File: config.mk
export PLATFORM = ihp-sg13g2
export DESIGN_NAME = contador_secuencia_param_flat
export DESIGN_NICKNAME = d
export VERILOG_FILES = /design/src/rtl/contador_pkg.sv /design/src/rtl/contador_secuencia_param_if.sv /design/src/rtl/contador_seq_match.sv /design/src/rtl/contador_secuencia_param.sv /design/src/flat_wrapper.sv
export SDC_FILE = /design/constraint.sdc
export NUM_CORES = 1
export LEC_CHECK = 0
export ABC_CLOCK_PERIOD_IN_PS = 3550
export BUFFER_PORTS_ARGS = -buffer_cell sg13g2_buf_2
export CORE_MARGIN = 22
export CORE_UTILIZATION = 60
export DETAILED_ROUTE_END_ITERATION = 8
export PLACE_DENSITY = 0.9
export SLEW_MARGIN = 40
export SYNTH_ARGS = -nofsm -noshare
export SYNTH_HDL_FRONTEND = slang
export SYNTH_SLANG_ARGS = --single-unit
File: constraint.sdc
create_clock -name C -period 3.55 [get_ports C]
set_input_delay 0.71 -clock C [delete_from_list [all_inputs] [get_ports C]]
set_output_delay 0.71 -clock C [all_outputs]
set_load 0.05 [all_outputs]
File: src/rtl/contador_pkg.sv
// contador_pkg: shared types and helpers for the arbitrary-sequence counter.
package contador_pkg;
    typedef enum logic {SYNC, UNSYNC} state_t;
    function automatic int iw(input int depth);
        return $clog2(depth);
    endfunction
    // Reset table holds the natural count 0,1,2,... truncated to the output width.
    function automatic logic [31:0] reset_entry(input int i, input int width);
        return 32'(i) & ((32'd1 << width) - 32'd1);
    endfunction
endpackage

File: src/rtl/contador_secuencia_param_if.sv
// contador_secuencia_param_if: control/status bundle; dir exists only with CONTADOR_DOWN_EN.
interface contador_secuencia_param_if #(parameter int WIDTH = 4, parameter int DEPTH = 8);
    import contador_pkg::*;
    localparam int IW = iw(DEPTH);
    logic en;
    logic pre_en;
    logic [WIDTH-1:0] pre_val;
    logic wr_en;
    logic [IW-1:0] wr_addr;
    logic [WIDTH-1:0] wr_data;
    logic len_we;
    logic [IW:0] len_val;
`ifdef CONTADOR_DOWN_EN
    logic dir;
`endif
    logic [WIDTH-1:0] Q;
    logic [IW-1:0] idx;
    logic wrap;
    logic oos;
    modport master (
        output en, pre_en, pre_val, wr_en, wr_addr, wr_data, len_we, len_val,
`ifdef CONTADOR_DOWN_EN
        output dir,
`endif
        input Q, idx, wrap, oos
    );
    modport slave (
        input en, pre_en, pre_val, wr_en, wr_addr, wr_data, len_we, len_val,
`ifdef CONTADOR_DOWN_EN
        input dir,
`endif
        output Q, idx, wrap, oos
    );
endinterface

File: src/rtl/contador_seq_match.sv
// contador_seq_match: lowest active table index whose entry equals val.
module contador_seq_match
    import contador_pkg::*;
#(
    parameter int WIDTH = 4,
    parameter int DEPTH = 8,
    localparam int IW = iw(DEPTH)
) (
    input  logic [WIDTH-1:0] val,
    input  logic [WIDTH-1:0] seq [DEPTH],
    input  logic [IW:0]      len,
    output logic             hit,
    output logic [IW-1:0]    k
);
    // Scan from the top so the lowest matching index is the one that survives.
    always_comb begin
        hit = 1'b0;
        k = '0;
        for (int i = DEPTH - 1; i >= 0; i--)
            if ((IW+1)'(i) < len && seq[i] == val) begin
                hit = 1'b1;
                k = IW'(i);
            end
    end
endmodule

File: src/rtl/contador_secuencia_param.sv
// contador_secuencia_param: programmable-table sequence counter with preset and resync.
// Backward stepping and the dir port are built only when CONTADOR_DOWN_EN is defined.
module contador_secuencia_param
    import contador_pkg::*;
#(
    parameter int WIDTH = 4,
    parameter int DEPTH = 8
) (
    input logic C,
    input logic R,
    contador_secuencia_param_if.slave bus
);
    localparam int IW = iw(DEPTH);
    localparam logic [IW:0] LEN_MAX = (IW+1)'(DEPTH);
    logic [WIDTH-1:0] seq [DEPTH];
    logic [IW:0] len;
    logic [WIDTH-1:0] q;
    logic [IW-1:0] idx;
    logic wrap;
    state_t state;
    logic hit;
    logic [IW-1:0] hit_idx;
    logic [IW:0] idx_x;
    logic shrink;
    logic last;
    logic [IW-1:0] step_idx;
    logic step_wrap;
    logic [IW:0] len_clamp;
    logic wr_ok;

    contador_seq_match #(.WIDTH(WIDTH), .DEPTH(DEPTH)) u_match (
        .val(bus.pre_val),
        .seq(seq),
        .len(len),
        .hit(hit),
        .k(hit_idx)
    );

    // An index left beyond a shrunken length counts as past the end and wraps to 0.
    assign idx_x = {1'b0, idx};
    assign shrink = idx_x >= len;
    assign last = idx_x + 1'b1 >= len;
`ifdef CONTADOR_DOWN_EN
    assign step_wrap = bus.dir ? (shrink || idx == '0) : last;
    assign step_idx = bus.dir ? (shrink ? '0 : idx == '0 ? IW'(len - 1'b1) : idx - 1'b1)
                              : (last ? '0 : idx + 1'b1);
`else
    assign step_wrap = last;
    assign step_idx = last ? '0 : idx + 1'b1;
`endif
    assign len_clamp = bus.len_val == '0 ? (IW+1)'(1) : bus.len_val > LEN_MAX ? LEN_MAX : bus.len_val;
    assign wr_ok = {1'b0, bus.wr_addr} < LEN_MAX;

    always_ff @(posedge C) begin
        if (R) begin
            for (int i = 0; i < DEPTH; i++)
                seq[i] <= WIDTH'(reset_entry(i, WIDTH));
            len <= LEN_MAX;
            q <= '0;
            idx <= '0;
            wrap <= 1'b0;
            state <= SYNC;
        end else begin
            wrap <= 1'b0;
            if (bus.pre_en) begin
                q <= bus.pre_val;
                idx <= hit ? hit_idx : '0;
                state <= hit ? SYNC : UNSYNC;
            end else if (bus.en) begin
                if (state == UNSYNC) begin
                    q <= seq[0];
                    idx <= '0;
                    state <= SYNC;
                end else begin
                    q <= seq[step_idx];
                    idx <= step_idx;
                    wrap <= step_wrap;
                end
            end
            if (bus.wr_en && wr_ok)
                seq[bus.wr_addr] <= bus.wr_data;
            if (bus.len_we)
                len <= len_clamp;
        end
    end

    assign bus.Q = q;
    assign bus.idx = idx;
    assign bus.wrap = wrap;
    assign bus.oos = state == UNSYNC;
endmodule

File: src/flat_wrapper.sv
// flat-port wrapper written by rule: the top's interface ports become plain ports
module contador_secuencia_param_flat import contador_pkg::*;
#(
    parameter int WIDTH = 4,
    parameter int DEPTH = 8
)
  (C, R, bus_en, bus_pre_en, bus_pre_val, bus_wr_en, bus_wr_addr, bus_wr_data, bus_len_we, bus_len_val, bus_Q, bus_idx, bus_wrap, bus_oos);
  contador_secuencia_param_if #(.WIDTH(WIDTH), .DEPTH(DEPTH)) bus_i ();
  input logic C;
  input logic R;
  input wire logic [$bits(bus_i.en)-1:0] bus_en;
  input wire logic [$bits(bus_i.pre_en)-1:0] bus_pre_en;
  input wire logic [$bits(bus_i.pre_val)-1:0] bus_pre_val;
  input wire logic [$bits(bus_i.wr_en)-1:0] bus_wr_en;
  input wire logic [$bits(bus_i.wr_addr)-1:0] bus_wr_addr;
  input wire logic [$bits(bus_i.wr_data)-1:0] bus_wr_data;
  input wire logic [$bits(bus_i.len_we)-1:0] bus_len_we;
  input wire logic [$bits(bus_i.len_val)-1:0] bus_len_val;
  output wire logic [$bits(bus_i.Q)-1:0] bus_Q;
  output wire logic [$bits(bus_i.idx)-1:0] bus_idx;
  output wire logic [$bits(bus_i.wrap)-1:0] bus_wrap;
  output wire logic [$bits(bus_i.oos)-1:0] bus_oos;
  assign bus_i.en = bus_en;
  assign bus_i.pre_en = bus_pre_en;
  assign bus_i.pre_val = bus_pre_val;
  assign bus_i.wr_en = bus_wr_en;
  assign bus_i.wr_addr = bus_wr_addr;
  assign bus_i.wr_data = bus_wr_data;
  assign bus_i.len_we = bus_len_we;
  assign bus_i.len_val = bus_len_val;
  assign bus_Q = bus_i.Q;
  assign bus_idx = bus_i.idx;
  assign bus_wrap = bus_i.wrap;
  assign bus_oos = bus_i.oos;
  contador_secuencia_param #(.WIDTH(WIDTH), .DEPTH(DEPTH)) u_core (.C(C), .R(R), .bus(bus_i));
endmodule
==> results list, run 1 <==
- Simple-gate portion of the synthesized area: 25.5%
- Top cell types by occurrence after synthesis: dfrbpq_1, nand2_1, nor2_1
* Compound-Gate Fraction of Synth Area: between 10% and 20%
- The cell count after synthesis came out at around 360.
- The design draws about 0.0011 W.
- Avg Vias per Cell: about 6.1
* Critical path fanouts, max: 8
- 30 I/O pins were placed.
- Standard cell core area: between 8000 and 9000 um^2
* Initial drt markers: around 200
- Summed over all failing endpoints, the final setup total negative slack is 0 ns.
- Worst hold path class: register to register
* Required time reported for the critical path endpoint: 3.63 ns
- Dividing the detail-routed wire length by the instance count gives 24.5 um.
- Chip Height: 139 um
* Setup Skew: approximately 0.0047 ns
* Root cell of the clock tree: buf_4
* Total Metal3 wirelength after detailed routing: approximately 4.5 mm
- The number of antenna violations at the first check in global routing is 0.
- Cell at the slowest stage of the critical path: a221oi_1
- Number of buffers created by CTS: 9
- Startpoint class of the critical path: register
- Final slew viol count: 0
- The worst setup path is of the register to register kind.
- Amount of wire on Metal4 after detailed routing: 575 um
- Maximum capacitance violations: 0
- Horiz. Die Dim: ~140 um
- Together, buffers and inverters on the worst path number 2.
- After legalization and detailed placement, the total HPWL measured ~9 mm.
- Critical Path, Cell by Cell: buf_1 > nand2_1 > a221oi_1 > a21oi_2 > buf_1 > nand2b_1 > a21oi_1 > a22oi_1 > a221oi_1
- Crit-path max cell delay: about 0.26 ns
- For this floorplan the total number of well-tap instances is 0.
- TritonCTS built the clock tree.
- Portion of the post-synthesis area used by sequential elements: between 40 and 50%
- Arrival time reported for the critical path endpoint: 1.90 ns
- Post-synthesis share of cell area spent on xor and xnor gates: roughly a tenth
- The share of synthesized area in the top cell type comes to between 40% and 50%.
- For this run, design rule violations remaining after detail routing come to 0.
- The congestion estimate from routability-driven global placement came to between 0.5 and 0.6.
* Std cell rows: 25
* H-Tree Level Count: 3
- Max Fclk: 551 MHz
- Setup Buffers After CTS: 0
- Vias in the first global route: 2664
- From synthesis to final layout, the design area changed by 12.7%.
- Among all cell types in the netlist, the one instantiated most often is dfrbpq_1.
- Of the available clock period, the critical path in the final layout requires about half.
- Entering global routing, the biggest net connects 9 pins.
- CTS max path bufs: 2
* Crit end category: register
- Counting tap cells, the placed design contains a total of between 400 and 500 instances.
- The analysis attributes to cell leakage a power of between 200 and 250 nW.
* Drt pass-1 iters: 4
- Grouping stages by cell kind, the critical path spends the most delay in compound AO/OA/AOI/OAI gates.
- The highest layer touched by signal routing is Metal4.
- The repair_antennas step left the layout with diodes totalling 0.
* Area contributors post-synth: dfrbpq_1, xnor2_1, mux2_1
* Max-slew headroom at the worst pin: ~82%
* Status: complete, no violations
- Total Nets Final: approximately 470
- Setup violations remaining at the end of the flow were counted as 0.
- For this run, the number of Yosys warnings is 1.
- The clock reaches the later pin of the worst-skew pair after approximately 0.23 ns.
* Share of post-route cells with drive strength above 1: about a tenth
- Maximum VDD drop: around 1200 uV
- Once the floorplan was initialized, standard cells occupied about three fifths of the core.
- Remaining antenna violation count: 0
- Filler-free cell count of the finished design: approximately 450
* Clock-pin slew reported for the worst setup and hold paths after clock tree synthesis: approximately 0.050 ns
- The number of gates resized after CTS was 0.
* Post-synthesis cell area: roughly 5400 um^2
- Number of register bits inferred by synthesis: 45
* Post-synthesis area per instance: roughly 15 um^2
- In this run the tool buffered the top-level ports with 29 buffer cells.
* Global-route usage over all layers: 7.87%
* GR Overflow Total: 0
- Global-route wire length before repair: between 15 and 20 mm
* Vias: about 2700
- Power per standard cell area: 178 nW/um^2
- The max-fanout violation count was 0.
* Worst slew pin tran: 0.439 ns
* Commonest register cell after synthesis: dfrbpq_1
- In the final routing, the length of wire on Metal2 measures 5.85 mm.
- Number of unique standard cell types used by synthesis: 32
* Main combinational cell family by area after synthesis: simple AND/OR/NAND/NOR gates
* Share of synthesized area spent on multiplexers: approximately 6.4%
* Setup repair after global routing missed its margin: false
- Final routed wirelength across all metal layers: about 11 mm
- The die covers 19400 um^2.
- Hold_buf cts: 0
* Cell type contributing the most total cell area after synthesis: dfrbpq_1
* Time the worst path needs with I/O delays and setup: around 1.8 ns
- The clock drives 45 sinks.
- The final hold violation count came to 0.
cells in the final DEF (no fill, tap or decap):
cell type	instances
dfrbpq_1	45
tiehi	45
nand2_1	30
nor2_1	30
buf_2	29
nand2b_1	25
a21oi_1	25
xnor2_1	24
o21ai_1	23
nand3_1	22
buf_1	20
inv_1	18
and2_1	16
mux2_1	15
nor3_1	14
xor2_1	11
a221oi_1	10
buf_4	9
nor2b_1	6
nand4_1	6
a21o_1	5
a22oi_1	5
nor4_1	4
and3_1	2
mux4_1	2
nand3b_1	1
nand2b_2	1
nand2_2	1
nor2_2	1
a21oi_2	1
or4_1	1
final cells by class:
| cell class | instances | area, um^2 |
|---|---|---|
| clock buffer | 9 | 131 |
| sequential | 45 | 2200 |
| clock inverter | 3 | 16.3 |
| timing repair buffer | 49 | 408 |
| fill | 452 | 2860 |
| inverter | 15 | 81.6 |
| multi-input combinational | 281 | 2960 |
| tie | 45 | 327 |
path summary, 6_finish.rpt:
path / endpoint / slack, ns / start / cells after the start
hold reg to reg: u_core.bus.Q[1] / 0.32 / u_core.bus.Q[1] / 2
hold / removal: u_core.bus.Q[1] / 0.32 / u_core.bus.Q[1] / 2
setup / recovery: u_core.bus.Q[3] / 1.73 / u_core.bus.idx[0] / 9
setup reg to reg: u_core.bus.Q[3] / 1.73 / u_core.bus.idx[0] / 9
sequential cells by signal, summed over array words and instances, names as in the netlist:
signal           flops
u_core.bus.idx       3
u_core.bus.Q         4
u_core.bus.wrap      1
u_core.seq          32
u_core.len           4
u_core.bus.oos       1
power breakdown:
group          switching (W)  internal (W)  total [W]
Sequential         0.0000129      0.000690   0.000703
Combinational       0.000106     0.0000703   0.000177
Clock               0.000112     0.0000957   0.000208
worst register-to-register path, stage delays in order (launching register included):
cell      delay [ns]
dfrbpq_1        0.21
buf_1           0.19
nand2_1         0.12
a221oi_1        0.26
a21oi_2         0.20
buf_1           0.19
nand2b_1        0.12
a21oi_1         0.09
a22oi_1         0.11
a221oi_1        0.17
stage by stage:
step	hold slack [ns]	worst slack (ns)	util, %	instance area (um^2)
floorplan	0.303	1.76	-	5760
CTS	0.325	1.73	68.2	6120
detailed placement	0.312	1.56	66.5	5980
global route	0.343	1.58	68.2	6120
global placement	0.300	1.63	66.5	5980
finish	0.322	1.73	68.2	6120
cells by family (layout without fill, tap and decap cells):
| logic type | Yosys count | after routing |
|---|---|---|
| flops | 45 | 45 |
| buf+inv | 36 | 76 |
| simple gates | 160 | 160 |
| xor+xnor | 35 | 35 |
| compound gates | 69 | 69 |
| mux | 17 | 17 |
| other cells | 1 | 45 |
layer usage:
layer / GRT usage [%] / vias up
Metal1: - / 1405
Metal2: 20.9 / 1212
Metal3: 11.5 / 95
Metal4: 0.340 / 0
Metal5: 0 / -
Note: power is estimated with default switching activity, not from simulation.
==> inputs of run 2 (changes only) <==
Settings changed: ABC_AREA set to 1, ABC_CLOCK_PERIOD_IN_PS 3550 to 1500, CORE_UTILIZATION 60 to 54, PLACE_DENSITY 0.9 to 0.86.
Clock period 3.55 ns to 1.5 ns, I/O delays scaled along.
==> run 2 against run 1 <==
- sequential power increased by 140%
- worst hold slack got worse by 0.078 ns
- sequential share of layout area grew 0.57 points
- count of clock-buffer cells in the layout did not move
- via count up 11%
- non-clock buffer count increased by 3
- die area rose by 4.8%
- cell count increased by 10%
- wire length rose by 4.2%
- clock skew up 0.00062 ns
- clock power rose by 140%
- critical path depth increased by 3
- critical endpoint unchanged
==> results list, run 2 <==
* Final slew viol count: 0 (unchanged)
- The number of diodes added for antenna fixing is 0 (unchanged).
* Clock-pin slew reported for the worst setup and hold paths after clock tree synthesis: 0.04 ns (about the same)
- The final hold violation count came to 0 (unchanged).
- The number of remaining DRC errors is 0 (unchanged).
- Compound-Gate Fraction of Synth Area: 21.7% (+8.6 points)
* H-Tree Level Count: 3 (unchanged)
- The worst-case headroom to the max-slew limit came to 84.5% (+2.0 points).
- Count of placed standard cells including taps: 481 (+11%)
* Number of register bits inferred by synthesis: 45 (unchanged)
- The pin count of the biggest net entering global routing came to 9 (unchanged).
- Horiz. Die Dim: 142 um (+2.4%)
- The effective utilization at floorplan was 56.3% (-4.2 points).
- Reg-to-reg endpoint: u_core.bus.Q[3]
* Taps Inserted: 0 (unchanged)
- Cell type contributing the most total cell area after synthesis: dfrbpq_1
- The library cell used most frequently in the layout, excluding fill and tap cells, is inv_1.
- The via count of the first global-routing pass came to 2903 (+9.0%).
- The achievable frequency is 712 MHz (+29%).
* Launch instance of the worst min-delay path: bus_en
* Startpoint class of the critical path: register
- The max-capacitance violation count is 0 (unchanged).
- Post-synthesis share of cell area spent on xor and xnor gates: 3.60% (-5.7 points)
- The simple-gate portion of the synthesized area was 24.0% (-1.5 points).
- The CTS buffer count was 9 (unchanged).
- Top cell types by occurrence after synthesis: inv_1, a21oi_1, o21ai_1
* Latest clock arrival within the worst-skew pair: 0.24 ns (about the same)
- The initial DRC count was 217 (+9.6%).
* Yosys top cell area share: 42.1% (+1.5 points)
- Drt pass-1 iters: 4 (unchanged)
- The worst register-to-register path begins at u_core.bus.idx[0].
- Commonest register cell after synthesis: dfrbpq_1
- Full die area: 20300 um^2 (+4.8%)
* Global-route usage over all layers: 7.94% (+0.066 points)
- The fraction of the cycle the final worst path needs came to 93.6% (+42 points).
- The total via count after detailed routing came to 2999 (+11%).
* Total Nets Final: 513 (+9.9%)
* CTS max path bufs: 2 (unchanged)
* Setup Skew: 0.00529 ns (+0.000624 ns)
* Leakage: 224 nW (+8.7%)
- Setup Buffers After CTS: 0 (unchanged)
- Setup repair after global routing missed its margin: false
- Routability congestion estimate from global placement: 0.549 (+5.9%)
* Count leader, synth: inv_1
- Setup-violating endpoint count in the final report: 0 (unchanged)
- Area growth syn-to-layout: 15.3%
- Total Metal3 wirelength after detailed routing: 5.09 mm (+12%)
- The wire length on Metal4 was 895 um (+56%).
- Remaining antenna violation count: 0 (unchanged)
- The number of standard-cell rows in the floorplan came to 25 (unchanged).
- The total power density per cell area was 428 nW/um^2 (+140%).
- Arrival time reported for the critical path endpoint: 1.52 ns (-0.38 ns)
- The worst hold path stage count came to 2 (unchanged).
* Critical path fanouts, max: 7 (-1)
* Fill count: 513 (+13%)
- Final routed wirelength across all metal layers: 11.4 mm (+4.2%)
- Crit end category: register
- Core utilization of the finished layout: 64.9% (-3.2 points)
- Chip Height: 142 um (+2.4%)
- The total of buffers placed on input and output ports was 29 (unchanged).
- The number of antenna violations at the first check in global routing was 0 (unchanged).
- Number of instances in the synthesized netlist: 399 (+9.9%)
- GR Overflow Total: 0 (unchanged)
- Post-synthesis cell area: 5240 um^2 (-3.6%)
- Standard cell core area: 9300 um^2 (+3.5%)
- The tightest min-delay check is of the primary input to register type.
* Time the worst path needs with I/O delays and setup: 1.40 ns (-0.412 ns)
- Portion of the post-synthesis area used by sequential elements: 42.1% (+1.5 points)
- Main combinational cell family by area after synthesis: simple AND/OR/NAND/NOR gates
- The critical path data required time was 1.62 ns (-2.01 ns).
* Logic depth of the worst register-to-register path: 12 (+3)
- Post-synthesis area per instance: 13.1 um^2 (-12%)
- Commonest cells after routing, fill and taps aside: inv_1, a21oi_1, o21ai_1
* Maximum VDD drop: 5580 uV (+350%)
- Share of synthesized area spent on multiplexers: 0% (-6.4 points)
- Avg Vias per Cell: 6.08 (+0.26%)
- The final setup TNS came to 0 ns (unchanged).
* Root cell of the clock tree: buf_4
- The routed length on Metal2 came to 5.37 mm (-8.2%).
- Filler-free cell count of the finished design: 493 (+10%)
* Total number of clock tree sinks: 45 (unchanged)
* Worst-case hold path end point: u_core.bus.wrap
- Worst setup path category: register to register
* Hold_buf cts: 0 (unchanged)
- Count of synthesis-stage warnings from yosys: 1 (unchanged)
- TritonCTS built the clock tree.
* Share of post-route cells with drive strength above 1: 11.4% (+2.0 points)
* Max-fanout violation count: 0 (unchanged)
* Status: complete, no violations
- The transition time at the pin with the least slew margin came to 0.390 ns (-0.0494 ns).
- Average wire length per cell after detail routing: 23.2 um (-5.5%)
- Number of unique standard cell types used by synthesis: 28 (-13%)
- The detailed-placement wirelength estimate came to 9.36 mm (+5.5%).
- Global-route wire length before repair: 17.9 mm (+4.7%)
* Max reg flops: 32 (unchanged)
* Total I/O pin count: 30 (unchanged)
- Worst-case register-to-register setup slack: 0.1 ns (-1.64 ns)
- Sorting the synthesized cells by area gives the leading types as dfrbpq_1, a21oi_1, o21ai_1.
- The register with the most flip-flops in the final layout is u_core.seq.
run 2: changes by cell type after synthesis, moves of 15 or more:
| cell | delta |
|---|---|
| a21oi_1 | +30 |
| inv_1 | +42 |
| mux2_1 | -15 |
| nand2_1 | +16 |
| nand2b_1 | -16 |
| o21ai_1 | +30 |
| xnor2_1 | -16 |
run 2: final cells by class:
| cell class | instances | area [um^2] | share of cell area (%) |
|---|---|---|---|
| clock inverter | 3 | 16.3 | 0.270 |
| timing repair buffer | 52 | 448 | 7.42 |
| multi-input combinational | 281 | 2590 | 42.9 |
| clock buffer | 9 | 131 | 2.16 |
| sequential | 45 | 2210 | 36.6 |
| inverter | 58 | 319 | 5.29 |
| tie | 45 | 327 | 5.41 |
run 2: logic make-up after synthesis:
group,count (synthesis)
other cells,1
flops,45
compound gates,122
xor+xnor,13
buf+inv,72
simple gates,146
run 2: power breakdown:
part | internal, W | total, W | switching (W)
logic | 0.000142 | 0.000415 | 0.000274
registers | 0.00164 | 0.00167 | 0.0000309
clock network | 0.000226 | 0.000494 | 0.000267
total | 0.00201 | 0.00258 | 0.000571
run 2: worst max-delay path, stage by stage, from the launching register on:
cell,delay [ns]
dfrbpq_2,0.23
nand3_1,0.15
nand3_1,0.09
nand2_2,0.06
nand2_2,0.05
nand3_1,0.17
buf_2,0.14
a21oi_1,0.11
a21oi_1,0.09
o21ai_1,0.05
nand2_1,0.06
nor2b_1,0.06
nor2_1,0.04
run 2: repair_timing:
| item | in CTS | in global routing |
|---|---|---|
| setup endpoints to repair | 0 | 6 |
| endpoints found under the hold margin | 0 | 0 |
| gates resized for setup | 0 | 8 |
run 2: worst max-delay path by stage:
stage | cells after the start | to | startpoint
floorplan | 14 | u_core.bus.Q[3] | u_core.bus.idx[0]
global placement | 11 | u_core.bus.idx[1] | bus_pre_val[0]
detailed placement | 11 | u_core.bus.idx[1] | bus_pre_val[0]
CTS | 11 | u_core.bus.Q[0] | u_core.bus.idx[0]
global route | 14 | u_core.bus.Q[1] | u_core.bus.idx[0]
finish | 12 | u_core.bus.Q[3] | u_core.bus.idx[0]
run 2: stage by stage:
step | cell area (um^2) | hold slack [ns] | setup slack [ns] | power (W)
global placement | 5870 | 0.316 | 0.0283 | 0.00208
floorplan | 5560 | 0.285 | 0.0116 | 0.00197
CTS | 6020 | 0.240 | 0.0383 | 0.00258
detailed placement | 5870 | 0.318 | 0.0136 | 0.00209
global route | 6040 | 0.224 | 0.00645 | 0.00268
finish | 6040 | 0.245 | 0.0960 | 0.00258
run 2: metal layers:
metal   track usage (%)  share of wire, %  up-vias
Metal5                0              0.56        -
Metal4            0.941               7.8        8
Metal2             19.1                47     1323
Metal3             12.6                45      149
Metal1                -                 -     1519
==> inputs of run 3 (changes only) <==
Settings changed: PLACE_DENSITY 0.86 to 0.78.
==> run 3 against run 2 <==
- flip-flop and latch count unchanged
- power up 0.97%
- design area up 2.4%
- global-route usage about the same
- sequential power about the same
==> results list, run 3 (synthesis gave the netlist of run 2 again) <==
- The total routed wirelength is 11.6 mm (+1.7%).
* Critical path startpoint: u_core.bus.idx[1]
- Total Metal3 wirelength after detailed routing: 5.24 mm (+2.9%)
* Number of buffers created by CTS: 9 (unchanged)
* Worst hold path class: primary input to register
- The worst setup path is captured at a register.
- The critical path is of the register to register type.
* Leakage: 215 nW (-3.9%)
- The total of buffers placed on input and output ports was 29 (unchanged).
- The global routing usage summed across all routing layers came to 7.98% (+0.046 points).
- Critical path fanouts, max: 6 (-1)
* Setup Skew: 0.00796 ns (+0.00267 ns)
* Comb power frac: 16.9% (+0.8 points)
* Latest clock arrival within the worst-skew pair: 0.24 ns (about the same)
- The internal power component was 0.00203 W (+0.77%).
- Chip Height: 142 um (unchanged)
* Remaining antenna violation count: 0 (unchanged)
* Worst-case register-to-register setup slack: 0.1 ns (about the same)
* Placement Setup Slack: 0.00301 ns (-0.0106 ns)
- Reg-to-reg endpoint: u_core.bus.Q[1]
- Global-route wire length before repair: 17.9 mm (about the same)
- Final slew viol count: 0 (unchanged)
* Worst slew pin tran: 0.468 ns (+0.0786 ns)
- Switching power: 0.000581 W (+1.7%)
* Horiz. Die Dim: 142 um (unchanged)
* Initial drt markers: 169 (-22%)
- Maximum capacitance violations: 0 (unchanged)
- Following the worst setup path forward leads to its endpoint at u_core.bus.Q[1].
- The number of tap cells inserted is 0 (unchanged).
- Setup-violating endpoint count in the final report: 0 (unchanged)
* Antenna violations before repair: 0 (unchanged)
* Std cell rows: 25 (unchanged)
- The max-fanout violation count came to 0 (unchanged).
- The worst register-to-register path begins at u_core.bus.idx[1].
- The total power density per cell area was 422 nW/um^2 (-1.4%).
- Share of total power consumed by net switching: 22.3% (+0.15 points)
- The floorplan die area came to 20300 um^2 (unchanged).
- Top register by number of flip-flops: u_core.seq
* Startpoint class of the critical path: register
* Effective utilization at floorplan: 56.3% (unchanged)
- The utilization after layout is 66.5% (+1.6 points).
- Proportion of power drawn by flip-flops and latches: 64.2% (-0.6 points)
- The critical path data required time was 1.61 ns (about the same).
- The flow ran to the end, and the final reports show no timing, DRC or antenna violations.
- Commonest cells after routing, fill and taps aside: inv_1, o21ai_1, a21oi_1
- The number of remaining DRC errors was 0 (unchanged).
- Vias in the first global route: 2909 (+0.21%)
* Clock power share: 19.0% (about the same)
- The number of top-level pins is 30 (unchanged).
- The final hold violation count was 0 (unchanged).
- The worst-case headroom to the max-slew limit came to 81.3% (-3.1 points).
- TritonCTS built the clock tree.
- The clock transition at the registers of the reported paths was 0.04 ns (about the same).
* H-Tree Level Count: 3 (unchanged)
- The final net count was 528 (+2.9%).
- Largest net degree at the start of global routing: 9 (unchanged)
- Maximum VDD drop: 3260 uV (-42%)
- The tree is rooted in a buf_4.
- GR Overflow Total: 0 (unchanged)
- Average wire length per cell after detail routing: 22.9 um (-1.3%)
* Max reg flops: 32 (unchanged)
- The depth of the most critical reg-to-reg path was 15 (+3).
- Total number of clock tree sinks: 45 (unchanged)
- Final critical-path setup slack: 0.0967 ns (+0.000674 ns)
- Area growth syn-to-layout: 18.1%
- CTS max path bufs: 2 (unchanged)
- The detailed-router iteration count before antenna repair came to 4 (unchanged).
- Time the worst path needs with I/O delays and setup: 1.40 ns (-0.000674 ns)
- Setup repair after global routing missed its margin: true
- Share of post-route cells with drive strength above 1: 13.2% (+1.8 points)
- The detailed-placement wirelength estimate was 9.37 mm (+0.12%).
- The arrival time at the worst endpoint came to 1.51 ns (about the same).
- The library cell used most frequently in the layout, excluding fill and tap cells, is inv_1.
- The routed length on Metal2 was 5.29 mm (-1.5%).
- The total via count after detailed routing is 3056 (+1.9%).
- The via density per instance came to 6.02 (-1.1%).
- Antenna diode instance count: 0 (unchanged)
* Max Fclk: 713 MHz (about the same)
* Final total negative setup slack: 0 ns (unchanged)
- The wire length on Metal4 is 1.08 mm (+20%).
- The core box area came to 9300 um^2 (unchanged).
- Cells on Worst Hold Path: 2 (unchanged)
- Routability congestion estimate from global placement: 0.551 (+0.40%)
* Final worst-path cycle share: 93.6% (about the same)
==> run 3: cell count changes in the layout (fill, tap and decap cells not counted) <==
| cell | before | now |
|---|---|---|
| nor2b_1 | 4 | 3 |
| a21oi_1 | 55 | 52 |
| nand2_1 | 46 | 45 |
| inv_1 | 59 | 58 |
| nand2_2 | 5 | 6 |
| dfrbpq_1 | 43 | 41 |
| nor2b_2 | 0 | 1 |
| inv_4 | 0 | 1 |
| buf_1 | 19 | 31 |
| buf_2 | 31 | 34 |
| a21oi_2 | 0 | 3 |
| dfrbpq_2 | 2 | 4 |
==> run 3: power by group through the flow <==
stage | registers (W) | clock network [W] | logic, W
after global placement | 0.00169 | 0 | 0.000400
after global routing | 0.00168 | 0.000555 | 0.000482
after detailed placement | 0.00169 | 0 | 0.000402
after floorplan | 0.00171 | 0 | 0.000253
after CTS | 0.00167 | 0.000510 | 0.000404
final | 0.00167 | 0.000494 | 0.000440
==> run 3: critical path: stages (launching register included) <==
cell and delay (ns):
dfrbpq_2 0.22, nand3_1 0.14, buf_1 0.11, nand2_2 0.04
nand2_1 0.06, nand2_2 0.04, nand2_2 0.07, nand2_2 0.06
nor2_2 0.06, buf_1 0.11, inv_4 0.05, nand2_1 0.06
nand3_1 0.05, nand3_1 0.08, and2_1 0.09, a21oi_1 0.06
==> run 3: final cells by class <==
type	instances	area (um^2)
Timing Repair Buffer	67	562
Clock buffer	9	131
Tie cell	45	327
Sequential cell	45	2210
Fill cell	525	3110
Inverter	58	325
Multi-Input combinational cell	281	2610
Clock inverter	3	16.3
==> run 3: worst min-delay path by stage <==
stage | start | to | slack, ns
floorplan | u_core.seq[13] | u_core.seq[13] | 0.29
global placement | u_core.seq[14] | u_core.seq[14] | 0.32
detailed placement | u_core.bus.Q[0] | u_core.bus.Q[0] | 0.32
CTS | bus_en | u_core.bus.wrap | 0.25
global route | bus_en | u_core.bus.wrap | 0.23
finish | bus_en | u_core.bus.wrap | 0.25
==> run 3: timing repair <==
item	in CTS	in global routing
resized for setup	1	15
setup endpoints to repair	2	6
gates cloned	0	0
setup buffers	0	9
endpoints found under the hold margin	0	0
pin swaps	1	6
hold buffers	0	0
==> run 3: stage by stage <==
step	hold WS, ns	instance area (um^2)	instances	total power [W]
3_3_place_gp	0.318	5910	487	0.00209
5_1_grt	0.234	6190	508	0.00271
3_5_place_dp	0.323	5910	487	0.00209
6_report	0.255	6190	508	0.00261
2_1_floorplan	0.285	5560	443	0.00197
4_1_cts	0.245	6060	499	0.00259
==> run 3: per-layer routing <==
layer | vias up | global-route usage [%] | share of wire (%)
Metal2 | 1333 | 19.2 | 46
Metal1 | 1555 | - | -
Metal3 | 166 | 12.9 | 45
Metal4 | 2 | 0.729 | 9.3
Metal5 | - | 0 | 0.034
